This run uses the ASAP7 PDK with modified .lib files. The gates' delay, capacitance and power values were changed, so the results differ from those of the original ASAP7. The other PDK files (.lef, .gds, wire RC) are unchanged.

==> config.mk <==
export PLATFORM = asap7
export DESIGN_NAME = mem_arbiter_rr
export DESIGN_NICKNAME = d
export VERILOG_FILES = /design/src/rtl/pipes_pkg.sv /design/src/rtl/rr_pick.sv /design/src/rtl/mem_arbiter_rr.sv
export SDC_FILE = /design/constraint.sdc
export NUM_CORES = 1
export LEC_CHECK = 0
export ABC_AREA = 1
export BUFFER_PORTS_ARGS = -buffer_cell BUFx2_ASAP7_75t_R
export CORE_MARGIN = 1.2
export CORE_UTILIZATION = 30
export CORNER = TC
export DETAILED_ROUTE_END_ITERATION = 16
export GPL_ROUTABILITY_DRIVEN = 0
export GPL_TIMING_DRIVEN = 0
export PLACE_DENSITY = 0.59
export REMOVE_ABC_BUFFERS = 1
export SLEW_MARGIN = 20
export SYNTH_ARGS = -nofsm -noshare
export SYNTH_HDL_FRONTEND = slang
export SYNTH_SLANG_ARGS = --single-unit
export TC_NLDM_LIB_FILES = /design/modified/asap7sc7p5t_AO_RVT_TT_nldm_211120.lib /design/modified/asap7sc7p5t_INVBUF_RVT_TT_nldm_220122.lib /design/modified/asap7sc7p5t_OA_RVT_TT_nldm_211120.lib /design/modified/asap7sc7p5t_SIMPLE_RVT_TT_nldm_211120.lib /design/modified/asap7sc7p5t_SEQ_RVT_TT_nldm_220123.lib
export TNS_END_PERCENT = 10
==> constraint.sdc <==
# times in ps, capacitances in fF
create_clock -name clk -period 345 [get_ports clk]
set_input_delay 17.25 -clock clk [delete_from_list [all_inputs] [get_ports clk]]
set_output_delay 17.25 -clock clk [all_outputs]
set_load 5 [all_outputs]
==> src/rtl/pipes_pkg.sv <==
`default_nettype none
// ============================================================================
// Module  : pipes_pkg
// Brief   : Shared pipeline types and helpers (memory arbiter request, ID sizing)
// Revision: 1.0 - initial memory-arbiter additions
// ============================================================================
package pipes_pkg;

    localparam int ARB_PA_WIDTH   = 32;
    localparam int ARB_LINE_WIDTH = 128;

    typedef struct packed {
        logic                      write;
        logic [ARB_PA_WIDTH-1:0]   addr;
        logic [ARB_LINE_WIDTH-1:0] data;
    } arb_req_t;

    // A single channel still needs one bit of channel field in the ID.
    function automatic int arb_ch_bits(input int num_ch);
        return (num_ch > 1) ? $clog2(num_ch) : 1;
    endfunction

    function automatic int arb_id_width(input int num_ch, input int seq_bits);
        return arb_ch_bits(num_ch) + seq_bits;
    endfunction

endpackage
`default_nettype wire

==> src/rtl/rr_pick.sv <==
`default_nettype none
// ============================================================================
// Module  : rr_pick
// Brief   : Rotating-priority picker; first eligible index at or above i_ptr
// Revision: 1.0 - initial
// ============================================================================
module rr_pick
    import pipes_pkg::*;
#(
    parameter  int N     = 2,
    localparam int PTR_W = arb_ch_bits(N)
) (
    input  logic [N-1:0]     i_eligible,
    input  logic [PTR_W-1:0] i_ptr,
    output logic [N-1:0]     o_grant,
    output logic [PTR_W-1:0] o_idx,
    output logic             o_valid
);

    localparam int C_SUM_W = PTR_W + 1;

    logic [C_SUM_W-1:0] w_cand;

    // Candidate index is (i_ptr + k) mod N; one extra bit avoids overflow.
    always_comb begin
        o_grant = '0;
        o_idx   = '0;
        o_valid = 1'b0;
        w_cand  = '0;
        for (int k = 0; k < N; k++) begin
            w_cand = {1'b0, i_ptr} + C_SUM_W'(k);
            if (w_cand >= C_SUM_W'(N)) begin
                w_cand = w_cand - C_SUM_W'(N);
            end
            if (!o_valid && i_eligible[w_cand[PTR_W-1:0]]) begin
                o_valid                    = 1'b1;
                o_idx                      = w_cand[PTR_W-1:0];
                o_grant[w_cand[PTR_W-1:0]] = 1'b1;
            end
        end
    end

endmodule
`default_nettype wire

==> src/rtl/mem_arbiter_rr.sv <==
`default_nettype none
// ============================================================================
// Module  : mem_arbiter_rr
// Brief   : N-channel memory request arbiter with read credits and ID routing
// Revision: 1.0 - initial
// ============================================================================
module mem_arbiter_rr
    import pipes_pkg::*;
#(
    parameter  int NUM_CH     = 2,
    parameter  int PA_WIDTH   = 32,
    parameter  int LINE_WIDTH = 128,
    parameter  int SEQ_BITS   = 2,
    parameter  int MAX_OUT    = 2,
    parameter  int FIXED_PRIO = 0,
    localparam int ID_WIDTH   = arb_id_width(NUM_CH, SEQ_BITS)
) (
    input  logic                         clk,
    input  logic                         rst,
    input  logic [NUM_CH-1:0]            i_req_valid,
    input  logic [NUM_CH-1:0]            i_req_write,
    input  logic [NUM_CH*PA_WIDTH-1:0]   i_req_addr,
    input  logic [NUM_CH*LINE_WIDTH-1:0] i_req_data,
    output logic [NUM_CH-1:0]            o_req_grant,
    output logic [ID_WIDTH-1:0]          o_req_id,
    input  logic                         i_mem_full,
    output logic                         o_mem_enable,
    output logic                         o_mem_write,
    output logic [PA_WIDTH-1:0]          o_mem_addr,
    output logic [LINE_WIDTH-1:0]        o_mem_data,
    output logic [ID_WIDTH-1:0]          o_mem_id,
    input  logic                         i_resp_enable,
    input  logic [ID_WIDTH-1:0]          i_resp_id,
    output logic [NUM_CH-1:0]            o_resp_hit,
    output logic                         o_err_bad_id
);

    localparam int C_CH_BITS = arb_ch_bits(NUM_CH);
    localparam int C_CNT_W   = $clog2(MAX_OUT + 1);

    typedef struct packed {
        logic                  write;
        logic [PA_WIDTH-1:0]   addr;
        logic [LINE_WIDTH-1:0] data;
    } req_t;

    logic [NUM_CH-1:0]    w_eligible;
    logic [NUM_CH-1:0]    w_grant;
    logic [NUM_CH-1:0]    w_read_grant;
    logic [NUM_CH-1:0]    w_dec;
    logic [NUM_CH-1:0]    w_cnt_nz;
    logic [C_CH_BITS-1:0] w_idx;
    logic [C_CH_BITS-1:0] w_pick_ptr;
    logic [C_CH_BITS-1:0] w_ptr_next;
    logic [C_CH_BITS-1:0] w_resp_ch;
    logic                 w_any;
    logic                 w_err;
    logic                 w_unused_seq;
    req_t                 w_sel;

    logic [C_CH_BITS-1:0] r_rr_ptr;
    logic [SEQ_BITS-1:0]  r_seq     [NUM_CH];
    logic [C_CNT_W-1:0]   r_out_cnt [NUM_CH];
    logic                 r_mem_enable;
    logic [ID_WIDTH-1:0]  r_mem_id;
    logic                 r_err_bad_id;
    req_t                 r_issue;

    assign w_resp_ch    = i_resp_id[ID_WIDTH-1:SEQ_BITS];
    assign w_unused_seq = ^i_resp_id[SEQ_BITS-1:0];

    generate
        for (genvar c = 0; c < NUM_CH; c++) begin : g_ch
            assign w_cnt_nz[c]     = (r_out_cnt[c] != '0);
            // Credit test uses the pre-response count; freed credit is usable next cycle.
            assign w_eligible[c]   = i_req_valid[c] && !i_mem_full &&
                                     (i_req_write[c] || (r_out_cnt[c] < C_CNT_W'(MAX_OUT)));
            assign o_resp_hit[c]   = i_resp_enable && (w_resp_ch == C_CH_BITS'(c));
            assign w_read_grant[c] = w_grant[c] && !i_req_write[c];
            assign w_dec[c]        = o_resp_hit[c] && w_cnt_nz[c];

            always_ff @(posedge clk or negedge rst) begin
                if (!rst) begin
                    r_seq[c]     <= '0;
                    r_out_cnt[c] <= '0;
                end else begin
                    if (w_grant[c]) begin
                        r_seq[c] <= r_seq[c] + SEQ_BITS'(1);
                    end
                    if (w_read_grant[c] && !w_dec[c]) begin
                        r_out_cnt[c] <= r_out_cnt[c] + C_CNT_W'(1);
                    end else if (w_dec[c] && !w_read_grant[c]) begin
                        r_out_cnt[c] <= r_out_cnt[c] - C_CNT_W'(1);
                    end
                end
            end
        end
    endgenerate

    // Fixed priority is the rotating search pinned to start at channel 0.
    assign w_pick_ptr = (FIXED_PRIO != 0) ? '0 : r_rr_ptr;

    rr_pick #(
        .N (NUM_CH)
    ) u_pick (
        .i_eligible (w_eligible),
        .i_ptr      (w_pick_ptr),
        .o_grant    (w_grant),
        .o_idx      (w_idx),
        .o_valid    (w_any)
    );

    assign o_req_grant = w_grant;
    assign o_req_id    = w_any ? {w_idx, r_seq[w_idx]} : '0;
    assign w_ptr_next  = (w_idx == C_CH_BITS'(NUM_CH - 1)) ? '0 : w_idx + C_CH_BITS'(1);

    // Unroutable: illegal channel field, or the owner has nothing outstanding.
    assign w_err = i_resp_enable && !(|(o_resp_hit & w_cnt_nz));

    always_comb begin
        w_sel = '0;
        for (int c = 0; c < NUM_CH; c++) begin
            if (w_grant[c]) begin
                w_sel.write = i_req_write[c];
                w_sel.addr  = i_req_addr[c*PA_WIDTH +: PA_WIDTH];
                w_sel.data  = i_req_data[c*LINE_WIDTH +: LINE_WIDTH];
            end
        end
    end

    always_ff @(posedge clk or negedge rst) begin
        if (!rst) begin
            r_mem_enable <= 1'b0;
            r_issue      <= '0;
            r_mem_id     <= '0;
            r_err_bad_id <= 1'b0;
            r_rr_ptr     <= '0;
        end else begin
            r_mem_enable <= w_any;
            r_err_bad_id <= w_err;
            if (w_any) begin
                r_issue  <= w_sel;
                r_mem_id <= o_req_id;
                r_rr_ptr <= w_ptr_next;
            end
        end
    end

    assign o_mem_enable = r_mem_enable;
    assign o_mem_write  = r_issue.write;
    assign o_mem_addr   = r_issue.addr;
    assign o_mem_data   = r_issue.data;
    assign o_mem_id     = r_mem_id;
    assign o_err_bad_id = r_err_bad_id;

endmodule
`default_nettype wire

==> asap7_excerpts/config.mk <==
# Excerpt of asap7/config.mk
# A value set with ?= is a default, which the design's own settings replace.
export DONT_USE_CELLS          = *x1p*_ASAP7* *xp*_ASAP7*
export DONT_USE_CELLS          += SDF* ICG*
export IO_PLACER_H             ?= M4
export IO_PLACER_V             ?= M5
export PLACE_DENSITY ?= 0.60
export MIN_ROUTING_LAYER       ?= M2
export MIN_CLK_ROUTING_LAYER   ?= M4
export MAX_ROUTING_LAYER       ?= M7
==> asap7_excerpts/tech.lef <==
# Excerpt of asap7/lef/asap7_tech_1x_201209.lef
LAYER M2
  TYPE ROUTING ;
  DIRECTION HORIZONTAL ;
  WIDTH 0.018 ;
  PITCH 0.045 0.036 ;
END M2
LAYER M3
  TYPE ROUTING ;
  DIRECTION VERTICAL ;
  PITCH 0.036 ;
  WIDTH 0.018 ;
END M3
LAYER M4
  TYPE ROUTING ;
  DIRECTION HORIZONTAL ;
  PITCH 0.048 ;
  WIDTH 0.024 ;
END M4
LAYER M5
  TYPE ROUTING ;
  DIRECTION VERTICAL ;
  PITCH 0.048 ;
  WIDTH 0.024 ;
END M5
LAYER M6
  TYPE ROUTING ;
  DIRECTION HORIZONTAL ;
  PITCH 0.064 ;
  WIDTH 0.032 ;
END M6
LAYER M7
  TYPE ROUTING ;
  DIRECTION VERTICAL ;
  PITCH 0.064 ;
  WIDTH 0.032 ;
  TYPE ROUTING ;
  DIRECTION VERTICAL ;
END M7
# Excerpt of asap7/lef/asap7sc7p5t_28_R_1x_220121a.lef
SITE asap7sc7p5t
  CLASS CORE ;
  SIZE 0.054 BY 0.270 ;
END asap7sc7p5t
==> asap7_excerpts/setRC.tcl <==
# Excerpt of asap7/setRC.tcl
# kohm/um and fF/um, for estimates until the routed wires are extracted.
set_layer_rc -layer M2 -resistance 4.62311E-02 -capacitance 1.84542E-01
set_layer_rc -layer M3 -resistance 3.63251E-02 -capacitance 1.53955E-01
set_layer_rc -layer M4 -resistance 2.03083E-02 -capacitance 1.89434E-01
set_layer_rc -layer M5 -resistance 1.93005E-02 -capacitance 1.71593E-01
set_layer_rc -layer M6 -resistance 1.18619E-02 -capacitance 1.76146E-01
set_layer_rc -layer M7 -resistance 1.25311E-02 -capacitance 1.47030E-01
set_wire_rc -signal -resistance 3.23151E-02 -capacitance 1.73323E-01
set_wire_rc -clock -resistance 5.13971E-02 -capacitance 1.44549E-01
==> asap7_excerpts/modified/cells.lib <==
/* modified .lib: these are not the original PDK's values */
/* An excerpt, not the whole library; the values are the modified ones that the flow read. It holds,
   for a selection of cell families, the type with the most instances after synthesis of the first
   run. It also covers part of the worst setup path after layout of the first run. Some of that
   path's arcs have their delay table, with only the index points near the path's slews and loads.
   Further tables are examples, with their first few index points only. Units and nominal
   conditions, the same in each file, are given once. Other cells, attributes and tables are
   omitted. */
/* /design/modified/asap7sc7p5t_AO_RVT_TT_nldm_211120.lib (modified) */
library (asap7sc7p5t_AO_RVT_TT_nldm_211120) {
  delay_model : table_lookup;
  capacitive_load_unit (1,ff);
  leakage_power_unit : "1pW";
  time_unit : "1ps";
  voltage_unit : "1V";
  nom_voltage : 0.7;
  lu_table_template (delay_template_7x7_x1) {
    variable_1 : input_net_transition;
    variable_2 : total_output_net_capacitance;
  }
  cell (AOI21x1_ASAP7_75t_R) {
    area : 0.11664;
    leakage_power () {
      value : 91.4105;
    }
    pin (Y) {
      direction : output;
      function : "(!A1 * !B) + (!A2 * !B)";
      timing () {
        related_pin : "A2";
        timing_sense : negative_unate;
        timing_type : combinational;
        cell_rise (delay_template_7x7_x1) {
          index_1 ("10, 20, 40");
          index_2 ("2.88, 5.76");
          values ( \
            "15.2735, 23.7721", \
            "17.3411, 25.836", \
            "21.1575, 29.8838" \
          );
        }
      }
    }
    pin (A1) {
      direction : input;
      capacitance : 1.06802;
    }
    pin (A2) {
      direction : input;
      capacitance : 0.924757;
    }
    pin (B) {
      direction : input;
      capacitance : 1.089;
    }
  }
}
/* /design/modified/asap7sc7p5t_INVBUF_RVT_TT_nldm_220122.lib (modified) */
library (asap7sc7p5t_INVBUF_RVT_TT_nldm_211120) {
  lu_table_template (delay_template_7x7_x1) {
    variable_1 : input_net_transition;
    variable_2 : total_output_net_capacitance;
  }
  power_lut_template (power_template_7x7_x1) {
    variable_1 : input_transition_time;
    variable_2 : total_output_net_capacitance;
  }
  cell (BUFx12f_ASAP7_75t_R) {
    area : 0.26244;
    pin (Y) {
      direction : output;
      function : "A";
      timing () {
        related_pin : "A";
        timing_sense : positive_unate;
        timing_type : combinational;
        cell_rise (delay_template_7x7_x1) {
          index_1 ("20, 40, 80");
          index_2 ("5.76, 11.52, 23.04, 46.08, 92.16");
          values ( \
            "16.761, 18.8971, 22.636, 29.5568, 43.0326", \
            "20.8015, 22.993, 26.8075, 33.7568, 47.2074", \
            "26.3549, 28.6378, 32.4811, 39.4702, 53.0104" \
          );
        }
      }
    }
    pin (A) {
      direction : input;
      capacitance : 2.6006;
    }
  }
  cell (BUFx3_ASAP7_75t_R) {
    area : 0.08748;
    leakage_power () {
      value : 184.172;
    }
    pin (Y) {
      direction : output;
      function : "A";
    }
    pin (A) {
      direction : input;
      capacitance : 0.698845;
    }
  }
  cell (INVx1_ASAP7_75t_R) {
    area : 0.04374;
    leakage_power () {
      value : 43.485;
    }
    pin (Y) {
      direction : output;
      function : "!A";
      timing () {
        related_pin : "A";
        timing_sense : negative_unate;
        timing_type : combinational;
        cell_rise (delay_template_7x7_x1) {
          index_1 ("5, 10");
          index_2 ("0.72, 1.44");
          values ( \
            "7.59787, 10.8254", \
            "9.5693, 12.7775" \
          );
        }
      }
      internal_power () {
        related_pin : "A";
        rise_power (power_template_7x7_x1) {
          index_1 ("5, 10, 20");
          index_2 ("0.72, 1.44");
          values ( \
            "0.193306, 0.198364", \
            "0.184817, 0.189588", \
            "0.18184, 0.184857" \
          );
        }
      }
    }
    pin (A) {
      direction : input;
      capacitance : 0.756312;
    }
  }
}
/* /design/modified/asap7sc7p5t_OA_RVT_TT_nldm_211120.lib (modified) */
library (asap7sc7p5t_OA_RVT_TT_nldm_211120) {
  lu_table_template (delay_template_7x7_x1) {
    variable_1 : input_net_transition;
    variable_2 : total_output_net_capacitance;
  }
  cell (OAI21x1_ASAP7_75t_R) {
    area : 0.11664;
    leakage_power () {
      value : 131.68;
    }
    pin (Y) {
      direction : output;
      function : "(!A1 * !A2) + (!B)";
      timing () {
        related_pin : "A1";
        timing_sense : negative_unate;
        timing_type : combinational;
        cell_rise (delay_template_7x7_x1) {
          index_1 ("5, 10, 20");
          index_2 ("0.72, 1.44, 2.88");
          values ( \
            "7.54207, 9.62242, 13.7512", \
            "8.64948, 10.7507, 14.9055", \
            "10.9465, 13.1568, 17.326" \
          );
        }
      }
    }
    pin (A1) {
      direction : input;
      capacitance : 1.51286;
    }
    pin (A2) {
      direction : input;
      capacitance : 1.2954;
    }
    pin (B) {
      direction : input;
      capacitance : 1.70094;
    }
  }
}
/* /design/modified/asap7sc7p5t_SIMPLE_RVT_TT_nldm_211120.lib (modified) */
library (asap7sc7p5t_SIMPLE_RVT_TT_nldm_211120) {
  lu_table_template (delay_template_7x7_x1) {
    variable_1 : input_net_transition;
    variable_2 : total_output_net_capacitance;
  }
  power_lut_template (power_template_7x7_x1) {
    variable_1 : input_transition_time;
    variable_2 : total_output_net_capacitance;
  }
  cell (AND2x2_ASAP7_75t_R) {
    area : 0.08748;
    leakage_power () {
      value : 88.3737;
    }
    pin (Y) {
      direction : output;
      function : "(A * B)";
      timing () {
        related_pin : "A";
        timing_sense : positive_unate;
        timing_type : combinational;
        cell_rise (delay_template_7x7_x1) {
          index_1 ("5, 10, 20");
          index_2 ("1.44, 2.88, 5.76");
          values ( \
            "18.4443, 21.8454, 27.7545", \
            "19.594, 22.9849, 28.9167", \
            "21.7853, 25.1703, 31.087" \
          );
        }
      }
    }
    pin (A) {
      direction : input;
      capacitance : 0.526825;
    }
    pin (B) {
      direction : input;
      capacitance : 0.573691;
    }
  }
  cell (NAND2x1_ASAP7_75t_R) {
    area : 0.08748;
    leakage_power () {
      value : 75.7255;
    }
    pin (Y) {
      direction : output;
      function : "(!A) + (!B)";
      timing () {
        related_pin : "B";
        timing_sense : negative_unate;
        timing_type : combinational;
        cell_fall (delay_template_7x7_x1) {
          index_1 ("20, 40, 80");
          index_2 ("1.44, 2.88, 5.76");
          values ( \
            "9.43834, 12.7769, 18.7096", \
            "12.1674, 16.6803, 23.5834", \
            "15.3993, 21.6147, 30.9968" \
          );
        }
      }
      internal_power () {
        related_pin : "B";
        rise_power (power_template_7x7_x1) {
          index_1 ("5, 10, 20");
          index_2 ("0.72, 1.44");
          values ( \
            "0.290843, 0.302412", \
            "0.2794, 0.288465", \
            "0.268081, 0.274979" \
          );
        }
      }
    }
    pin (A) {
      direction : input;
      capacitance : 1.38626;
    }
    pin (B) {
      direction : input;
      capacitance : 1.38646;
    }
  }
  cell (NAND3x1_ASAP7_75t_R) {
    area : 0.16038;
    pin (Y) {
      direction : output;
      function : "(!A) + (!B) + (!C)";
      timing () {
        related_pin : "B";
        timing_sense : negative_unate;
        timing_type : combinational;
        cell_rise (delay_template_7x7_x1) {
          index_1 ("10, 20");
          index_2 ("0.72, 1.44");
          values ( \
            "10.0456, 12.2347", \
            "12.6297, 14.8298" \
          );
        }
      }
    }
    pin (A) {
      direction : input;
      capacitance : 1.81101;
    }
    pin (B) {
      direction : input;
      capacitance : 1.76446;
    }
    pin (C) {
      direction : input;
      capacitance : 1.6912;
    }
  }
  cell (NOR2x1_ASAP7_75t_R) {
    area : 0.08748;
    leakage_power () {
      value : 87.8072;
    }
    pin (Y) {
      direction : output;
      function : "(!A * !B)";
      timing () {
        related_pin : "A";
        timing_sense : negative_unate;
        timing_type : combinational;
        cell_rise (delay_template_7x7_x1) {
          index_1 ("10, 20, 40");
          index_2 ("2.88, 5.76");
          values ( \
            "14.9054, 23.454", \
            "17.0329, 25.6029", \
            "20.7867, 29.7195" \
          );
        }
      }
    }
    pin (A) {
      direction : input;
      capacitance : 1.31178;
    }
    pin (B) {
      direction : input;
      capacitance : 1.33251;
    }
  }
  cell (TIEHIx1_ASAP7_75t_R) {
    area : 0.04374;
    leakage_power () {
      value : 0.499795;
    }
    pin (H) {
      direction : output;
      function : "1";
    }
  }
  cell (XOR2x2_ASAP7_75t_R) {
    area : 0.16038;
    leakage_power () {
      value : 167.506;
    }
    pin (Y) {
      direction : output;
      function : "(A * !B) + (!A * B)";
      timing () {
        related_pin : "A";
        timing_sense : positive_unate;
        timing_type : combinational;
        when : "!B";
        cell_rise (delay_template_7x7_x1) {
          index_1 ("5, 10");
          index_2 ("1.44, 2.88");
          values ( \
            "21.2775, 24.8861", \
            "22.3918, 25.9979" \
          );
        }
      }
    }
    pin (A) {
      direction : input;
      capacitance : 0.920837;
    }
    pin (B) {
      direction : input;
      capacitance : 0.972031;
    }
  }
}
/* /design/modified/asap7sc7p5t_SEQ_RVT_TT_nldm_220123.lib (modified) */
library (asap7sc7p5t_SEQ_RVT_TT_nldm_220123) {
  lu_table_template (delay_template_7x7) {
    variable_1 : input_net_transition;
    variable_2 : total_output_net_capacitance;
  }
  power_lut_template (passive_power_template_7x1) {
    variable_1 : input_transition_time;
  }
  cell (DFFASRHQNx1_ASAP7_75t_R) {
    area : 0.37908;
    leakage_power () {
      value : 305.868;
    }
    pin (QN) {
      direction : output;
      function : "IQN";
      timing () {
        related_pin : "CLK";
        timing_sense : non_unate;
        timing_type : rising_edge;
        cell_fall (delay_template_7x7) {
          index_1 ("10, 20");
          index_2 ("1.44, 2.88");
          values ( \
            "61.6536, 71.0138", \
            "65.1134, 74.4754" \
          );
        }
      }
    }
    pin (CLK) {
      direction : input;
      capacitance : 0.472157;
      internal_power () {
        when : "(!D * !RESETN * !SETN * !QN)";
        rise_power (passive_power_template_7x1) {
          index_1 ("5, 10");
          values ( \
            "0.400521, 0.396162" \
          );
        }
      }
    }
    pin (D) {
      direction : input;
      capacitance : 0.572913;
    }
    pin (RESETN) {
      direction : input;
      capacitance : 0.754586;
    }
    pin (SETN) {
      direction : input;
      capacitance : 1.10104;
    }
    ff (IQN,IQNN) {
      clear : "!SETN";
      clocked_on : "CLK";
      next_state : "!D";
      preset : "!RESETN";
    }
  }
}
Results with the modified .lib:
## Yosys cells after proc, flatten, opt, wreduce, memory -nomap -nowiden

Index checks and enable logic that the tools add are counted.
Widths: inputs -> output; s select.

- RAM bits: 0
- Memory bits (read-only): 0
- Output and inout port bits: 173
- Memories: 0
- Register bits: 175
- Logic and storage cells: 95
- Bits of input ports: 331
- Latch bits: 0

- Equality and inequality tests: 0
- Multiply operators: 0
- Add/sub/neg operators: 10
- Divide/modulo/power cells: 0
- Muxes and demuxes: 27
- Bitwise gates (word level): 4
- Order comparisons: 9
- Reductions and logical operators: 34
- Shift-type cells: 0

Operators with widths:

| cell | number |
|---|---|
| $mux 161 | 2 |
| $logic_and 1x1->1 | 18 |
| $mux 2 | 9 |
| $mux 1 | 13 |
| $logic_not 1->1 | 9 |
| $add 2x1->2 const B | 4 |
| $reduce_bool 2->1 | 4 |
| $ge 2x2->1 const B | 2 |
| $lt 1x2->1 const B | 2 |
| $lt 2x2->1 const B | 2 |
| $sub 2x1->2 const B | 2 |
| $mux 3 | 1 |
| $add 1x1->2 const B | 1 |
| $and 2x2->2 | 1 |
| $demux 1 s1 | 2 |
| $ge 1x1->1 const B | 2 |
| $ge 1x2->1 const B | 1 |
| $logic_or 1x1->1 | 2 |
| $not 1->2 | 1 |
| $or 2x2->2 | 1 |
| $reduce_or 2->1 | 1 |
| $sub 1x1->1 const B | 2 |
| $add 1x1->1 const B | 1 |
| $not 1->1 | 1 |

## Depth between registers and ports, before layout

Gate-level depths: netlist of the first run.

- Depth after elaboration: 14
- Mapped depth: 9
- Depth with buffers taken out: 7

## By module

From an unflattened synthesis of the first run, not the netlist that was laid out.

- Cells, all modules: 968
- Area total of the unflattened synthesis: 132.139 sq um

By module, submodules not included:

| module | area an instance (sq um) | cells an instance | times used |
|---|---|---|---|
| mem_arbiter_rr | 131.570 | 961 | 1 |
| rr_pick | 0.569 | 7 | 1 |

## Worst setup path after synthesis of the first run

No wires, ideal clock.

- Path kind: register -> register
- Start: register r_out_cnt[1] (netlist name)
- End: register r_issue (netlist bit o_mem_addr[0])
- Buffers on the path: 3
- Cell stages (with the launch flop): 10
- Arrival: 219.8 ps
- Slack: 102.0 ps
- Cell sequence: DFFASRHQNx1 > INVx3 > NAND2x1 > NAND2x1 > AOI21x1 > BUFx6f > BUFx12f > BUFx12f > NAND2x2 > NAND3x1

- Longest elaborated chain between the ends: 11

RTL lines:

| item | RTL line | source |
|---|---|---|
| from (decl) | mem_arbiter_rr.sv:63 | `logic [C_CNT_W-1:0] r_out_cnt [NUM_CH];` |
| from (signal, indexed assignment) | mem_arbiter_rr.sv:91 | `r_out_cnt[c] <= r_out_cnt[c] + C_CNT_W'(1);` |
| from (signal, indexed assignment) | mem_arbiter_rr.sv:93 | `r_out_cnt[c] <= r_out_cnt[c] - C_CNT_W'(1);` |
| $lt 2x2->1 * | mem_arbiter_rr.sv:77 | `(i_req_write[c] \|\| (r_out_cnt[c] < C_CNT_W'(MAX_OUT)));` |
| $logic_or 1x1->1 * | mem_arbiter_rr.sv:77 |  |
| $logic_and 1x1->1 * | mem_arbiter_rr.sv:76 | `assign w_eligible[c] = i_req_valid[c] && !i_mem_full &&` |
| $mux 1 (not written as such) (2 in a row) | rr_pick.sv:35 | `if (!o_valid && i_eligible[w_cand[PTR_W-1:0]]) begin` |
| $mux 1 | rr_pick.sv:35 |  |
| $logic_not 1->1 | rr_pick.sv:35 |  |
| $logic_and 1x1->1 | rr_pick.sv:35 |  |
| $mux 2 | rr_pick.sv:35 |  |
| $mux 161 (2 in a row) | mem_arbiter_rr.sv:123 | `if (w_grant[c]) begin` |
| to (signal assigned) | mem_arbiter_rr.sv:142 | `r_issue <= w_sel;` |
| to (decl) | mem_arbiter_rr.sv:67 | `req_t r_issue;` |

Every way passes the cells marked *; elsewhere a longest branch is shown, timed or not. The select of a mux whose other input is x is not followed.
A chain may end at the register's enable or synchronous reset.

## Worst setup path after layout of the first run

- Start: register r_out_cnt[3] (netlist name)
- End: register r_issue (netlist bit o_mem_data[92])

The elaborated chain is that of the path after synthesis.

## The excerpt's cells in the synthesized netlist of the first run

Instances and area:

| cell | number | total area (sq um) |
|---|---|---|
| NAND2x1 | 406 | 35.517 |
| INVx1 | 180 | 7.873 |
| DFFASRHQNx1 | 175 | 66.339 |
| NAND3x1 | 164 | 26.302 |
| BUFx3 | 19 | 1.662 |
| NOR2x1 | 15 | 1.312 |
| BUFx12f | 12 | 3.149 |
| AOI21x1 | 7 | 0.816 |
| XOR2x2 | 5 | 0.802 |
| OAI21x1 | 3 | 0.350 |
| AND2x2 | 1 | 0.087 |
| TIEHIx1 | 1 | 0.044 |
| other types (9) | 128 | 16.840 |
| all cells | 1116 | 161.094 |

## Worst setup path after layout of the first run, arc by arc

With extracted wires. A load is pins plus wire; the timer also models wire resistance, so a delay can differ from the table's value at that load.

- Path kind: register -> register
- Clock arrival at the launching flip-flop: 69.7 ps

Arcs:

| cell | timing arc | edge in and out | input wire delay (ps) | slew at the input (ps) | output load (fF) | cell delay (ps) |
|---|---|---|---|---|---|---|
| DFFASRHQNx1 | CLK->QN | rise->fall | 0.0 | 11.4 | 2.62 | 69.6 |
| NOR2x1 | A->Y | fall->rise | 0.4 | 37.9 | 2.92 | 20.4 |
| NOR2x1 | B->Y | rise->fall | 0.2 | 25.1 | 5.76 | 23.4 |
| AOI21x1 | A2->Y | fall->rise | 0.4 | 35.2 | 3.67 | 22.4 |
| BUFx6f | A->Y | rise->rise | 0.5 | 33.4 | 2.35 | 18.7 |
| BUFx6f | A->Y | rise->rise | 0.1 | 7.1 | 14.42 | 17.6 |
| BUFx10 | A->Y | rise->rise | 4.7 | 27.2 | 17.50 | 25.8 |
| BUFx12f | A->Y | rise->rise | 4.5 | 24.6 | 28.81 | 22.5 |
| BUFx12f | A->Y | rise->rise | 6.5 | 31.8 | 13.57 | 21.4 |
| BUFx10 | A->Y | rise->rise | 2.2 | 15.4 | 15.60 | 22.5 |
| BUFx10 | A->Y | rise->rise | 2.9 | 20.4 | 15.58 | 23.6 |
| NAND2x1 | B->Y | rise->fall | 2.8 | 20.5 | 2.09 | 10.9 |
| NAND3x1 | B->Y | fall->rise | 0.3 | 13.8 | 0.74 | 11.1 |

- Arrival: 405.3 ps
- Required time: 393.1 ps
- Slack: -12.2 ps

Results with the modified .lib:
==> results by group, run 1 <==
Status
  • Status: finished, violations left
  • Failing checks: hold timing, setup timing

Clocking
  • CTS tree: built
  • CTS Buf Count: 17
  • Clk sinks: about 180
  • CTS Buffer Depth: 2
  • Clock Root Buffer: BUFx8
  • Latest clock arrival within the worst-skew pair: roughly 70 ps
  • H-tree depth: 4
  • Clock transition at the registers of the reported paths: between 10 and 15 ps

STA
  • Worst Tran Pin Value: 193 ps
  • Fin Hold WS: -21.0 ps
  • Final setup margin: -12.2 ps
  • Final Cycle Share: 104%
  • Achievable Freq: around 2.8 GHz
  • Rel. slew slack: between 30% and 40%
  • Final Hold Fails: 75
  • Pins Over Slew Limit: 0
  • Fin crit period: between 300 and 400 ps
  • Final Skew: around 6 ps
  • Final TNS setup: -86.3 ps
  • Final setup violating endpoints: 12
  • Unrepaired setup endpoints after global routing: yes

Floorplan
  • Die area: 654 sq um
  • Ports: approximately 500
  • Core area: between 500 and 600 sq um
  • Initial Util: around 30%
  • Die X: 25.6 microns
  • Cell row count: 85
  • Chip height: between 20 and 30 microns

Setup path
  • Crit end category: register
  • Kind of critical path: reg -> reg
  • Max incr delay on CP: 70 ps
  • WP data arrival: between 400 and 500 ps
  • Crit path max fanout: 15
  • Cell Chain, Critical Path: NOR2x1, NOR2x1, AOI21x1, BUFx6f, BUFx6f, BUFx10, BUFx12f, BUFx12f, BUFx10, BUFx10, NAND2x1, NAND3x1
  • Worst path most repeated cell: BUFx10
  • Slowest CP cell: DFFASRHQNx1
  • Worst EP required: 393 ps
  • Worst setup SP type: register
  • Worst r2r path cells: 12

Place
  • Number of port buffers: about 500
  • Post-DP HPWL: 3570 microns
  • Placed cell count: just under 2,000
  • Placed inst area: between 200 and 250 sq um

Power and ir drop
  • Internal: 2.79 mW
  • Flop pwr share: a little under a third
  • Combinational Power Share: roughly half
  • Sw Share: a little over a third
  • Pwr/cell area: between 15,000 and 20,000 mW/mm^2
  • Clk pwr share: a little under a fifth
  • LEAKAGE: 209 nW
  • Peak VDD IR: 5.38 mV
  • Psw: between 1.5 and 2 mW

Finish
  • Design area: ~290 sq um
  • Area grow syn2layout: 78.8%
  • Filler cells: 2,269
  • Seq. cell area: 66.3 sq um
  • Most frequent cells in the layout: BUFx2 (1,382), NAND2x1 (406), INVx1 (180), DFFASRHQNx1 (175), TIEHIx1 (175)
  • Fin util: roughly 54%
  • Final net count: roughly 3,000
  • Commonest non-fill, non-tap cell in the layout: BUFx2
  • Share of cells above drive strength 1: between 50% and 60%
  • N_diodes: 0
  • Area used by multi-input combinational logic: ~79 sq um
  • Post-Layout Cell Count: a little under 3,000

Global routing
  • Largest net degree at the start of global routing: 67
  • Vias in the first global route: about 14,000
  • Tot GR Track Use: 8.65%
  • First-pass GRT wire length: approximately 7100 microns
  • Congestion Overflow GR: 0

Yosys
  • Register bit total from synthesis: 175
  • Syn_area_per_cell: between 0.1 and 0.15 sq um
  • Yosys top cell by area: DFFASRHQNx1
  • Synth unique cells: 21
  • Synth warn: 1
  • Sequential area share after synthesis: between 40% and 50%
  • Synth Cell Area: roughly 160 sq um
  • Share of the synthesized area in the top cell type: 41.2%
  • Mapped Cells: 1,116
  • Synth top area cells: DFFASRHQNx1 (41%), NAND2x1 (22%), NAND3x1 (16%)

Routing
  • Via count: around 16,000
  • Drt drc: 0
  • DRT Pass-1 Iters: 4
  • WL per Instance: between 1.5 and 2 microns
  • Initial drt markers: 289
  • Antenna viol nets, final: 0
  • Post-Route WL: 5320 microns
  • Routed vias/inst: approximately 5.7

Flow run
  • Max-cap check violation count: 0

Hold path
  • Worst Hold Path Cells: 4
  • HP Class: in -> reg
## state kept, by name, summed over array words and instances (netlist names)
name / count
o_err_bad_id: 1
o_mem_addr: 32
o_mem_data: 128
o_mem_enable: 1
o_mem_id: 3
o_mem_write: 1
r_out_cnt: 4
r_rr_ptr: 1
r_seq: 4
## final timing paths
| check | slack, ps | to | startpoint |
|---|---|---|---|
| worst max register to register | -12 | o_mem_data[92]$_DFFE_PN0P_ | r_out_cnt[3]$_DFFE_PN0P_ |
| max in group asynchronous | 255 | o_mem_data[94]$_DFFE_PN0P_ | rst |
| worst min register to register | 69 | o_mem_id[2]$_DFFE_PN0P_ | o_mem_id[2]$_DFFE_PN0P_ |
| worst min-delay path | -21 | o_mem_data[51]$_DFFE_PN0P_ | i_req_data[179] |
| min in group asynchronous | 21 | o_mem_data[74]$_DFFE_PN0P_ | rst |
| worst max-delay path | -12 | o_mem_data[92]$_DFFE_PN0P_ | r_out_cnt[3]$_DFFE_PN0P_ |
## layout make-up
type / instances / share of cell area, %
Clock buffer: 24 / 2.27
Clock inverter: 7 / 0.192
Inverter: 184 / 2.82
Multi-Input combinational cell: 699 / 27.5
Sequential cell: 175 / 23.0
Tap cell: 170 / 1.72
Tie cell: 175 / 2.66
Timing Repair Buffer: 1460 / 39.8
## routing by layer
| layer | global-route usage (%) | wire length, microns |
|---|---|---|
| M5 | 4.04 | 324 |
| M7 | 0 | 0 |
| M2 | 17.5 | 1690 |
| M6 | 0 | 0 |
| M3 | 16.7 | 2590 |
| M4 | 4.40 | 702 |
## cell families (layout without fill, tap and decap cells)
| kind of cell | count (synthesis) | in the layout | synth area share [%] |
|---|---|---|---|
| AND/OR/NAND/NOR | 676 | 676 | 47.4 |
| XOR/XNOR | 5 | 5 | 0.498 |
| AO/OA/AOI/OAI | 18 | 18 | 1.28 |
| flip-flops | 175 | 175 | 41.2 |
| other | 1 | 175 | 0.0272 |
| buffers and inverters | 241 | 1675 | 9.63 |
## critical path, delay by kind of cell, from the launching register on
family                 cells  cell delay [ps]
flip-flops                 1               70
AND/OR/NAND/NOR            4               66
AO/OA/AOI/OAI              1               22
buffers and inverters      7              152
## Yosys cell counts
master and count:
AND2x2 1, AO21x1 5, AOI211x1 2, AOI21x1 7, BUFx12f 12, BUFx2 14
BUFx3 19, BUFx4f 7, BUFx6f 5, DFFASRHQNx1 175, INVx1 180, INVx2 2
INVx3 2, NAND2x1 406, NAND2x2 90, NAND3x1 164, NOR2x1 15, OA21x2 1
OAI21x1 3, TIEHIx1 1, XOR2x2 5
## per-stage QoR
step	hold slack [ps]	total power [mW]	setup slack, ps
floorplan	-4.55	2.92	-1119
global placement	35.1	3.47	-1300
detailed placement	21.4	3.19	-60.0
CTS	-43.3	4.16	-2.04
global route	-25.9	4.44	-19.9
finish	-21.0	4.33	-12.2
## repair_timing
item,4_1_cts,5_1_grt
setup buffers,7,7
setup endpoints to repair,79,48
pin swaps,4,2
hold buffers,401,484
gates cloned,0,0
endpoints found under the hold margin,280,168
resized for setup,14,9
## power by group through the flow
stage	Clock [mW]	Sequential, mW	Combinational, mW
6_report	0.795	1.30	2.24
5_1_grt	0.828	1.31	2.31
4_1_cts	0.809	1.30	2.05
3_5_place_dp	0	1.31	1.87
3_3_place_gp	0	1.31	2.16
2_1_floorplan	0	1.30	1.61
No activity file was read; power rests on OpenSTA's default activity.
==> inputs of run 2 (changes only) <==
--- a/config.mk
+++ b/config.mk
@@ -8,12 +8,12 @@
 export ABC_AREA = 1
 export BUFFER_PORTS_ARGS = -buffer_cell BUFx2_ASAP7_75t_R
 export CORE_MARGIN = 1.2
-export CORE_UTILIZATION = 30
+export CORE_UTILIZATION = 50
 export CORNER = TC
 export DETAILED_ROUTE_END_ITERATION = 16
 export GPL_ROUTABILITY_DRIVEN = 0
 export GPL_TIMING_DRIVEN = 0
-export PLACE_DENSITY = 0.59
+export PLACE_DENSITY = 0.86
 export REMOVE_ABC_BUFFERS = 1
 export SLEW_MARGIN = 20
 export SYNTH_ARGS = -nofsm -noshare
Results with the modified .lib:
==> results by group, run 2 (same netlist as run 1, synthesis figures left out) <==
Finish
  • Final net count: just over 3,000
  • Share of cells above drive strength 1: 58.5%
  • Post-Layout Cell Count: roughly 2,900
  • Most frequent cells in the layout: BUFx2 (1,374), NAND2x1 (406), INVx1 (180), DFFASRHQNx1 (175), TIEHIx1 (175)
  • Largest register FFs: 128
  • Design area: between 200 and 300 sq um
  • Commonest non-fill, non-tap cell in the layout: BUFx2
  • N_diodes: 0
  • Fin util: 90.9%
  • Area grow syn2layout: 77.1%

Clocking
  • Clk sinks: 175
  • H-tree depth: 4
  • CTS Buffer Depth: 2
  • CTS Buf Count: 17
  • Clock transition at the registers of the reported paths: 15 ps
  • Clock Root Buffer: BUFx4
  • CTS tree: built
  • Latest clock arrival within the worst-skew pair: 75 ps

Routing
  • WL per Instance: 2.83 microns
  • Initial drt markers: about 470
  • Drt drc: 0
  • Via count: a little under 20,000
  • DRT Pass-1 Iters: 4
  • Routed vias/inst: approximately 7
  • Antenna viol nets, final: 0
  • Post-Route WL: between 8000 and 9000 microns

Floorplan
  • Chip height: roughly 20 microns
  • Initial Util: between 50% and 60%
  • Ports: 504
  • Die X: ~20 microns
  • Die area: slightly above 400 sq um
  • Cell row count: between 60 and 70
  • Core area: ~310 sq um

Hold path
  • HP Class: in -> reg
  • Worst Hold Path Cells: 3
  • Hold Path Sink: o_mem_addr[2]$_DFFE_PN0P_
  • Hold_sp: i_req_addr[34]

Power and ir drop
  • Pwr/cell area: between 15,000 and 20,000 mW/mm^2
  • LEAKAGE: 207 nW
  • Peak VDD IR: between 6 and 7 mV

STA
  • Fin Hold WS: -41.3 ps
  • Final Skew: just under 6 ps
  • Achievable Freq: about 2.7 GHz
  • Final Hold Fails: 69
  • Final Cycle Share: 109%
  • Fin crit period: around 380 ps
  • Final TNS setup: -668 ps
  • Final setup margin: -30.8 ps
  • Worst Tran Pin Value: 175 ps
  • Final setup violating endpoints: 55
  • Rel. slew slack: between 40% and 50%
  • Pins Over Slew Limit: 0

Place
  • Post-DP HPWL: roughly 3600 microns
  • Placed cell count: about 1,900
  • Placed inst area: ~220 sq um
  • Number of port buffers: between 500 and 600

Setup path
  • Worst path most repeated cell: NAND2x1
  • Kind of critical path: reg -> reg
  • Slowest CP cell: DFFASRHQNx1
  • Crit end category: register
  • R2R Setup Slk: -31 ps
  • Worst r2r path cells: 12
  • RR Endpoint: o_mem_data[10]$_DFFE_PN0P_
  • Crit path max fanout: 25
  • WP data arrival: about 430 ps
  • Worst setup SP type: register
  • Worst Path Buf+Inv: 7
  • Reg-to-Reg Start: r_out_cnt[1]$_DFFE_PN0P_
  • Cell family with most CP delay: buffers and inverters
  • Cell Chain, Critical Path: INVx3, NAND2x1, NAND2x1, AOI21x1, BUFx3, BUFx6f, BUFx12f, BUFx16f, BUFx10, NAND2x2, BUFx2, NAND3x1
  • Max incr delay on CP: around 80 ps
  • Worst EP required: approximately 400 ps

Global routing
  • Largest net degree at the start of global routing: 58
  • Tot GR Track Use: around 16%
  • First-pass GRT wire length: roughly 8300 microns
  • Congestion Overflow GR: 0
  • Vias in the first global route: between 10,000 and 15,000

Status
  • Failing checks: hold timing, setup timing
  • Status: finished, violations left

Flow run
  • Max-cap check violation count: 0
[run 2: how the worst max path moves through the flow]
stage	start	end	depth (start not counted)
2_1_floorplan	r_out_cnt[1]$_DFFE_PN0P_	o_mem_write$_DFFE_PN0P_	5
3_3_place_gp	r_out_cnt[1]$_DFFE_PN0P_	o_mem_write$_DFFE_PN0P_	5
3_5_place_dp	r_out_cnt[1]$_DFFE_PN0P_	o_mem_data[34]$_DFFE_PN0P_	15
4_1_cts	r_out_cnt[1]$_DFFE_PN0P_	o_mem_data[9]$_DFFE_PN0P_	12
5_1_grt	r_out_cnt[1]$_DFFE_PN0P_	o_mem_data[126]$_DFFE_PN0P_	13
6_report	r_out_cnt[1]$_DFFE_PN0P_	o_mem_data[10]$_DFFE_PN0P_	12
[run 2: where the power goes]
| group | internal [mW] | switching [mW] |
|---|---|---|
| Sequential | 1.21 | 0.115 |
| Clock | 0.322 | 0.260 |
| Combinational | 1.08 | 1.31 |
[run 2: worst min-delay path, delay by kind of cell]
family | cells | cell delay [ps]
AND/OR/NAND/NOR | 2 | 15
buffers and inverters | 1 | 15
[run 2: stage by stage]
step / total power, mW / worst slack, ps
2_1_floorplan: 2.92 / -1119
3_3_place_gp: 3.45 / -1201
3_5_place_dp: 3.19 / -85.5
4_1_cts: 3.95 / 1.19
5_1_grt: 4.34 / -7.02
6_report: 4.30 / -30.8
[run 2: per-layer routing]
metal | vias to the layer above | routed length, microns | GRT usage (%)
M2 | 9858 | 1890 | 30.5
M4 | 598 | 1390 | 6.71
M3 | 2700 | 4030 | 34.8
M5 | 8 | 759 | 7.21
M6 | 0 | 4 | 0
M1 | 6316 | - | -
M7 | - | 0 | 0
[run 2: repair_timing]
action	4_1_cts	5_1_grt
setup endpoints to repair	71	38
pin swaps	0	4
setup buffers	6	13
gates resized for setup	11	3
hold buffers	395	477
hold endpoints to repair	303	168
cloned	0	0
[run 2: final cells by class]
class	count	area [sq um]
Tap cell	130	3.79
Clock inverter	10	0.714
Clock buffer	22	4.04
Inverter	184	8.14
Fill cell	699	28.4
Timing Repair Buffer	1459	115
Sequential cell	175	66.3
Multi-Input combinational cell	699	79.3
Tie cell	175	7.65
==> inputs of run 3 (changes only) <==
--- a/config.mk
+++ b/config.mk
@@ -8,12 +8,13 @@
 export ABC_AREA = 1
 export BUFFER_PORTS_ARGS = -buffer_cell BUFx2_ASAP7_75t_R
 export CORE_MARGIN = 1.2
-export CORE_UTILIZATION = 50
+export CORE_UTILIZATION = 47
 export CORNER = TC
+export CTS_BUF_LIST = BUFx16f_ASAP7_75t_R
 export DETAILED_ROUTE_END_ITERATION = 16
 export GPL_ROUTABILITY_DRIVEN = 0
 export GPL_TIMING_DRIVEN = 0
-export PLACE_DENSITY = 0.86
+export PLACE_DENSITY = 0.82
 export REMOVE_ABC_BUFFERS = 1
 export SLEW_MARGIN = 20
 export SYNTH_ARGS = -nofsm -noshare
Results with the modified .lib:
==> results by group, run 3 (same netlist as run 1, synthesis figures left out) <==
Finish
  • Fin util: between 70% and 80%
  • Share of cells above drive strength 1: 54.3%
  • Largest register FFs: around 130
  • Post-Layout Cell Count: between 2,000 and 3,000
  • Area grow syn2layout: 67.2%
  • Commonest non-fill, non-tap cell in the layout: BUFx2
  • Most frequent cells in the layout: BUFx2 (1,147), NAND2x1 (406), INVx1 (187), DFFASRHQNx1 (175), TIEHIx1 (175)
  • Filler cells: just over 900
  • Final net count: approximately 2,800
  • N_diodes: 0

Routing
  • Post-Route WL: between 6000 and 7000 microns
  • DRT Pass-1 Iters: 6
  • Initial drt markers: between 200 and 250
  • Via count: roughly 17,000
  • Antenna viol nets, final: 0
  • WL per Instance: approximately 2.5 microns
  • Routed vias/inst: ~6.6
  • Drt drc: 0

Floorplan
  • Chip height: between 20 and 25 microns
  • Ports: 504
  • Initial Util: 47.5%
  • Core area: ~340 sq um
  • Die area: between 400 and 500 sq um
  • Cell row count: slightly below 70
  • Die X: between 20 and 25 microns

Place
  • Post-DP HPWL: roughly 3500 microns
  • Number of port buffers: 501
  • Placed cell count: a little under 2,000
  • Post-Place Setup Slack: -108 ps

STA
  • Achievable Freq: about 2.8 GHz
  • Fin crit period: roughly 360 ps
  • Pins Over Slew Limit: 0
  • Final Hold Fails: 0
  • Final setup margin: -10.0 ps
  • Rel. slew slack: around 58%
  • Final Cycle Share: 103%
  • Worst Tran Pin Value: approximately 130 ps
  • Final TNS setup: -225 ps
  • Final Skew: 6.11 ps
  • Final setup violating endpoints: 40

Hold path
  • Hold Path Sink: r_out_cnt[3]$_DFFE_PN0P_
  • HP Class: in -> reg
  • Worst Hold Path Cells: 5
  • Hold_sp: i_resp_id[2]

Setup path
  • Worst Setup SP: r_out_cnt[1]$_DFFE_PN0P_
  • Crit path max fanout: 17
  • Crit end category: register
  • Worst EP required: roughly 370 ps
  • Worst Path Buf+Inv: 8
  • Slowest CP cell: DFFASRHQNx1
  • RR Endpoint: o_mem_addr[14]$_DFFE_PN0P_
  • Kind of critical path: reg -> reg
  • Reg-to-Reg Start: r_out_cnt[1]$_DFFE_PN0P_
  • Max incr delay on CP: roughly 79 ps
  • Cell family with most CP delay: buffers and inverters
  • Worst r2r path cells: 12
  • R2R Setup Slk: -10 ps
  • Worst setup SP type: register
  • WP data arrival: about 380 ps
  • Cell Chain, Critical Path: INVx3, BUFx3, AOI21x1, AOI21x1, BUFx6f, BUFx6f, BUFx10, BUFx10, BUFx10, BUFx6f, NAND2x1, NAND3x1

Global routing
  • Tot GR Track Use: around 14%
  • Vias in the first global route: between 10,000 and 15,000
  • Congestion Overflow GR: 0
  • Largest net degree at the start of global routing: 65
  • First-pass GRT wire length: about 8000 microns

Clocking
  • Clk sinks: around 180
  • Latest clock arrival within the worst-skew pair: 53 ps
  • CTS tree: built
  • CTS Buf Count: 17
  • CTS Buffer Depth: 2
  • Clock Root Buffer: BUFx16f
  • H-tree depth: 4
  • Clock transition at the registers of the reported paths: ~11 ps

Flow run
  • Max-cap check violation count: 0

Power and ir drop
  • LEAKAGE: 185 nW
  • Pwr/cell area: around 16,000 mW/mm^2
  • PnR Total Power: 4.32 mW
  • Peak VDD IR: 6.50 mV

Status
  • Status: finished, violations left
  • Failing checks: setup timing
## run 3: report_power, final
part / total [mW] / switching, mW / leakage (nW) / internal, mW
Clock: 0.720 / 0.271 / 8.37 / 0.449
Combinational: 2.28 / 1.24 / 145 / 1.04
Sequential: 1.32 / 0.0972 / 31.7 / 1.22
## run 3: how the worst max path moves through the flow
stage                     cells past startpoint                          to  slack, ps
after CTS                                    12  o_mem_addr[14]$_DFFE_PN0P_        0.2
after global placement                        5     o_mem_write$_DFFE_PN0P_      -1209
final                                        12  o_mem_addr[14]$_DFFE_PN0P_        -10
after global routing                         12   o_mem_data[7]$_DFFE_PN0P_        -12
after detailed placement                     15  o_mem_addr[30]$_DFFE_PN0P_       -108
after floorplan                               5     o_mem_write$_DFFE_PN0P_      -1119
## run 3: metal layers
metal  track usage (%)  wire, microns
M4                6.20            985
M7                   0              0
M6                   0              0
M5                5.58            410
M2                26.5           1660
M3                30.8           3480
## run 3: area by class of cell
class	count	area [sq um]	share of cell area (%)
clock buffer	17	5.45	2.03
tap	136	3.97	1.47
multi-input combinational	699	79.3	29.5
tie	175	7.65	2.84
sequential	175	66.3	24.6
timing repair buffer	1225	97.6	36.3
inverter	184	8.14	3.02
clock inverter	14	0.773	0.287
## run 3: tightest hold or removal path: stages
cell and delay (ps):
BUFx2 16, OAI21x1 10, NAND2x1 9, NAND2x1 10
AOI21x1 7
## run 3: through the flow
stage                     cell area, sq um  hold WS, ps
after detailed placement               215         9.34
after floorplan                        161        -4.55
after CTS                              251        -21.1
after global placement                 202         35.1
final                                  269         4.77
after global routing                   269         4.70
## run 3: timing repair
item	4_1_cts	5_1_grt
setup endpoints to repair	61	35
endpoints found under the hold margin	228	163
gates resized for setup	7	5
pin swaps	2	1
hold buffers	398	249
setup buffers	8	5
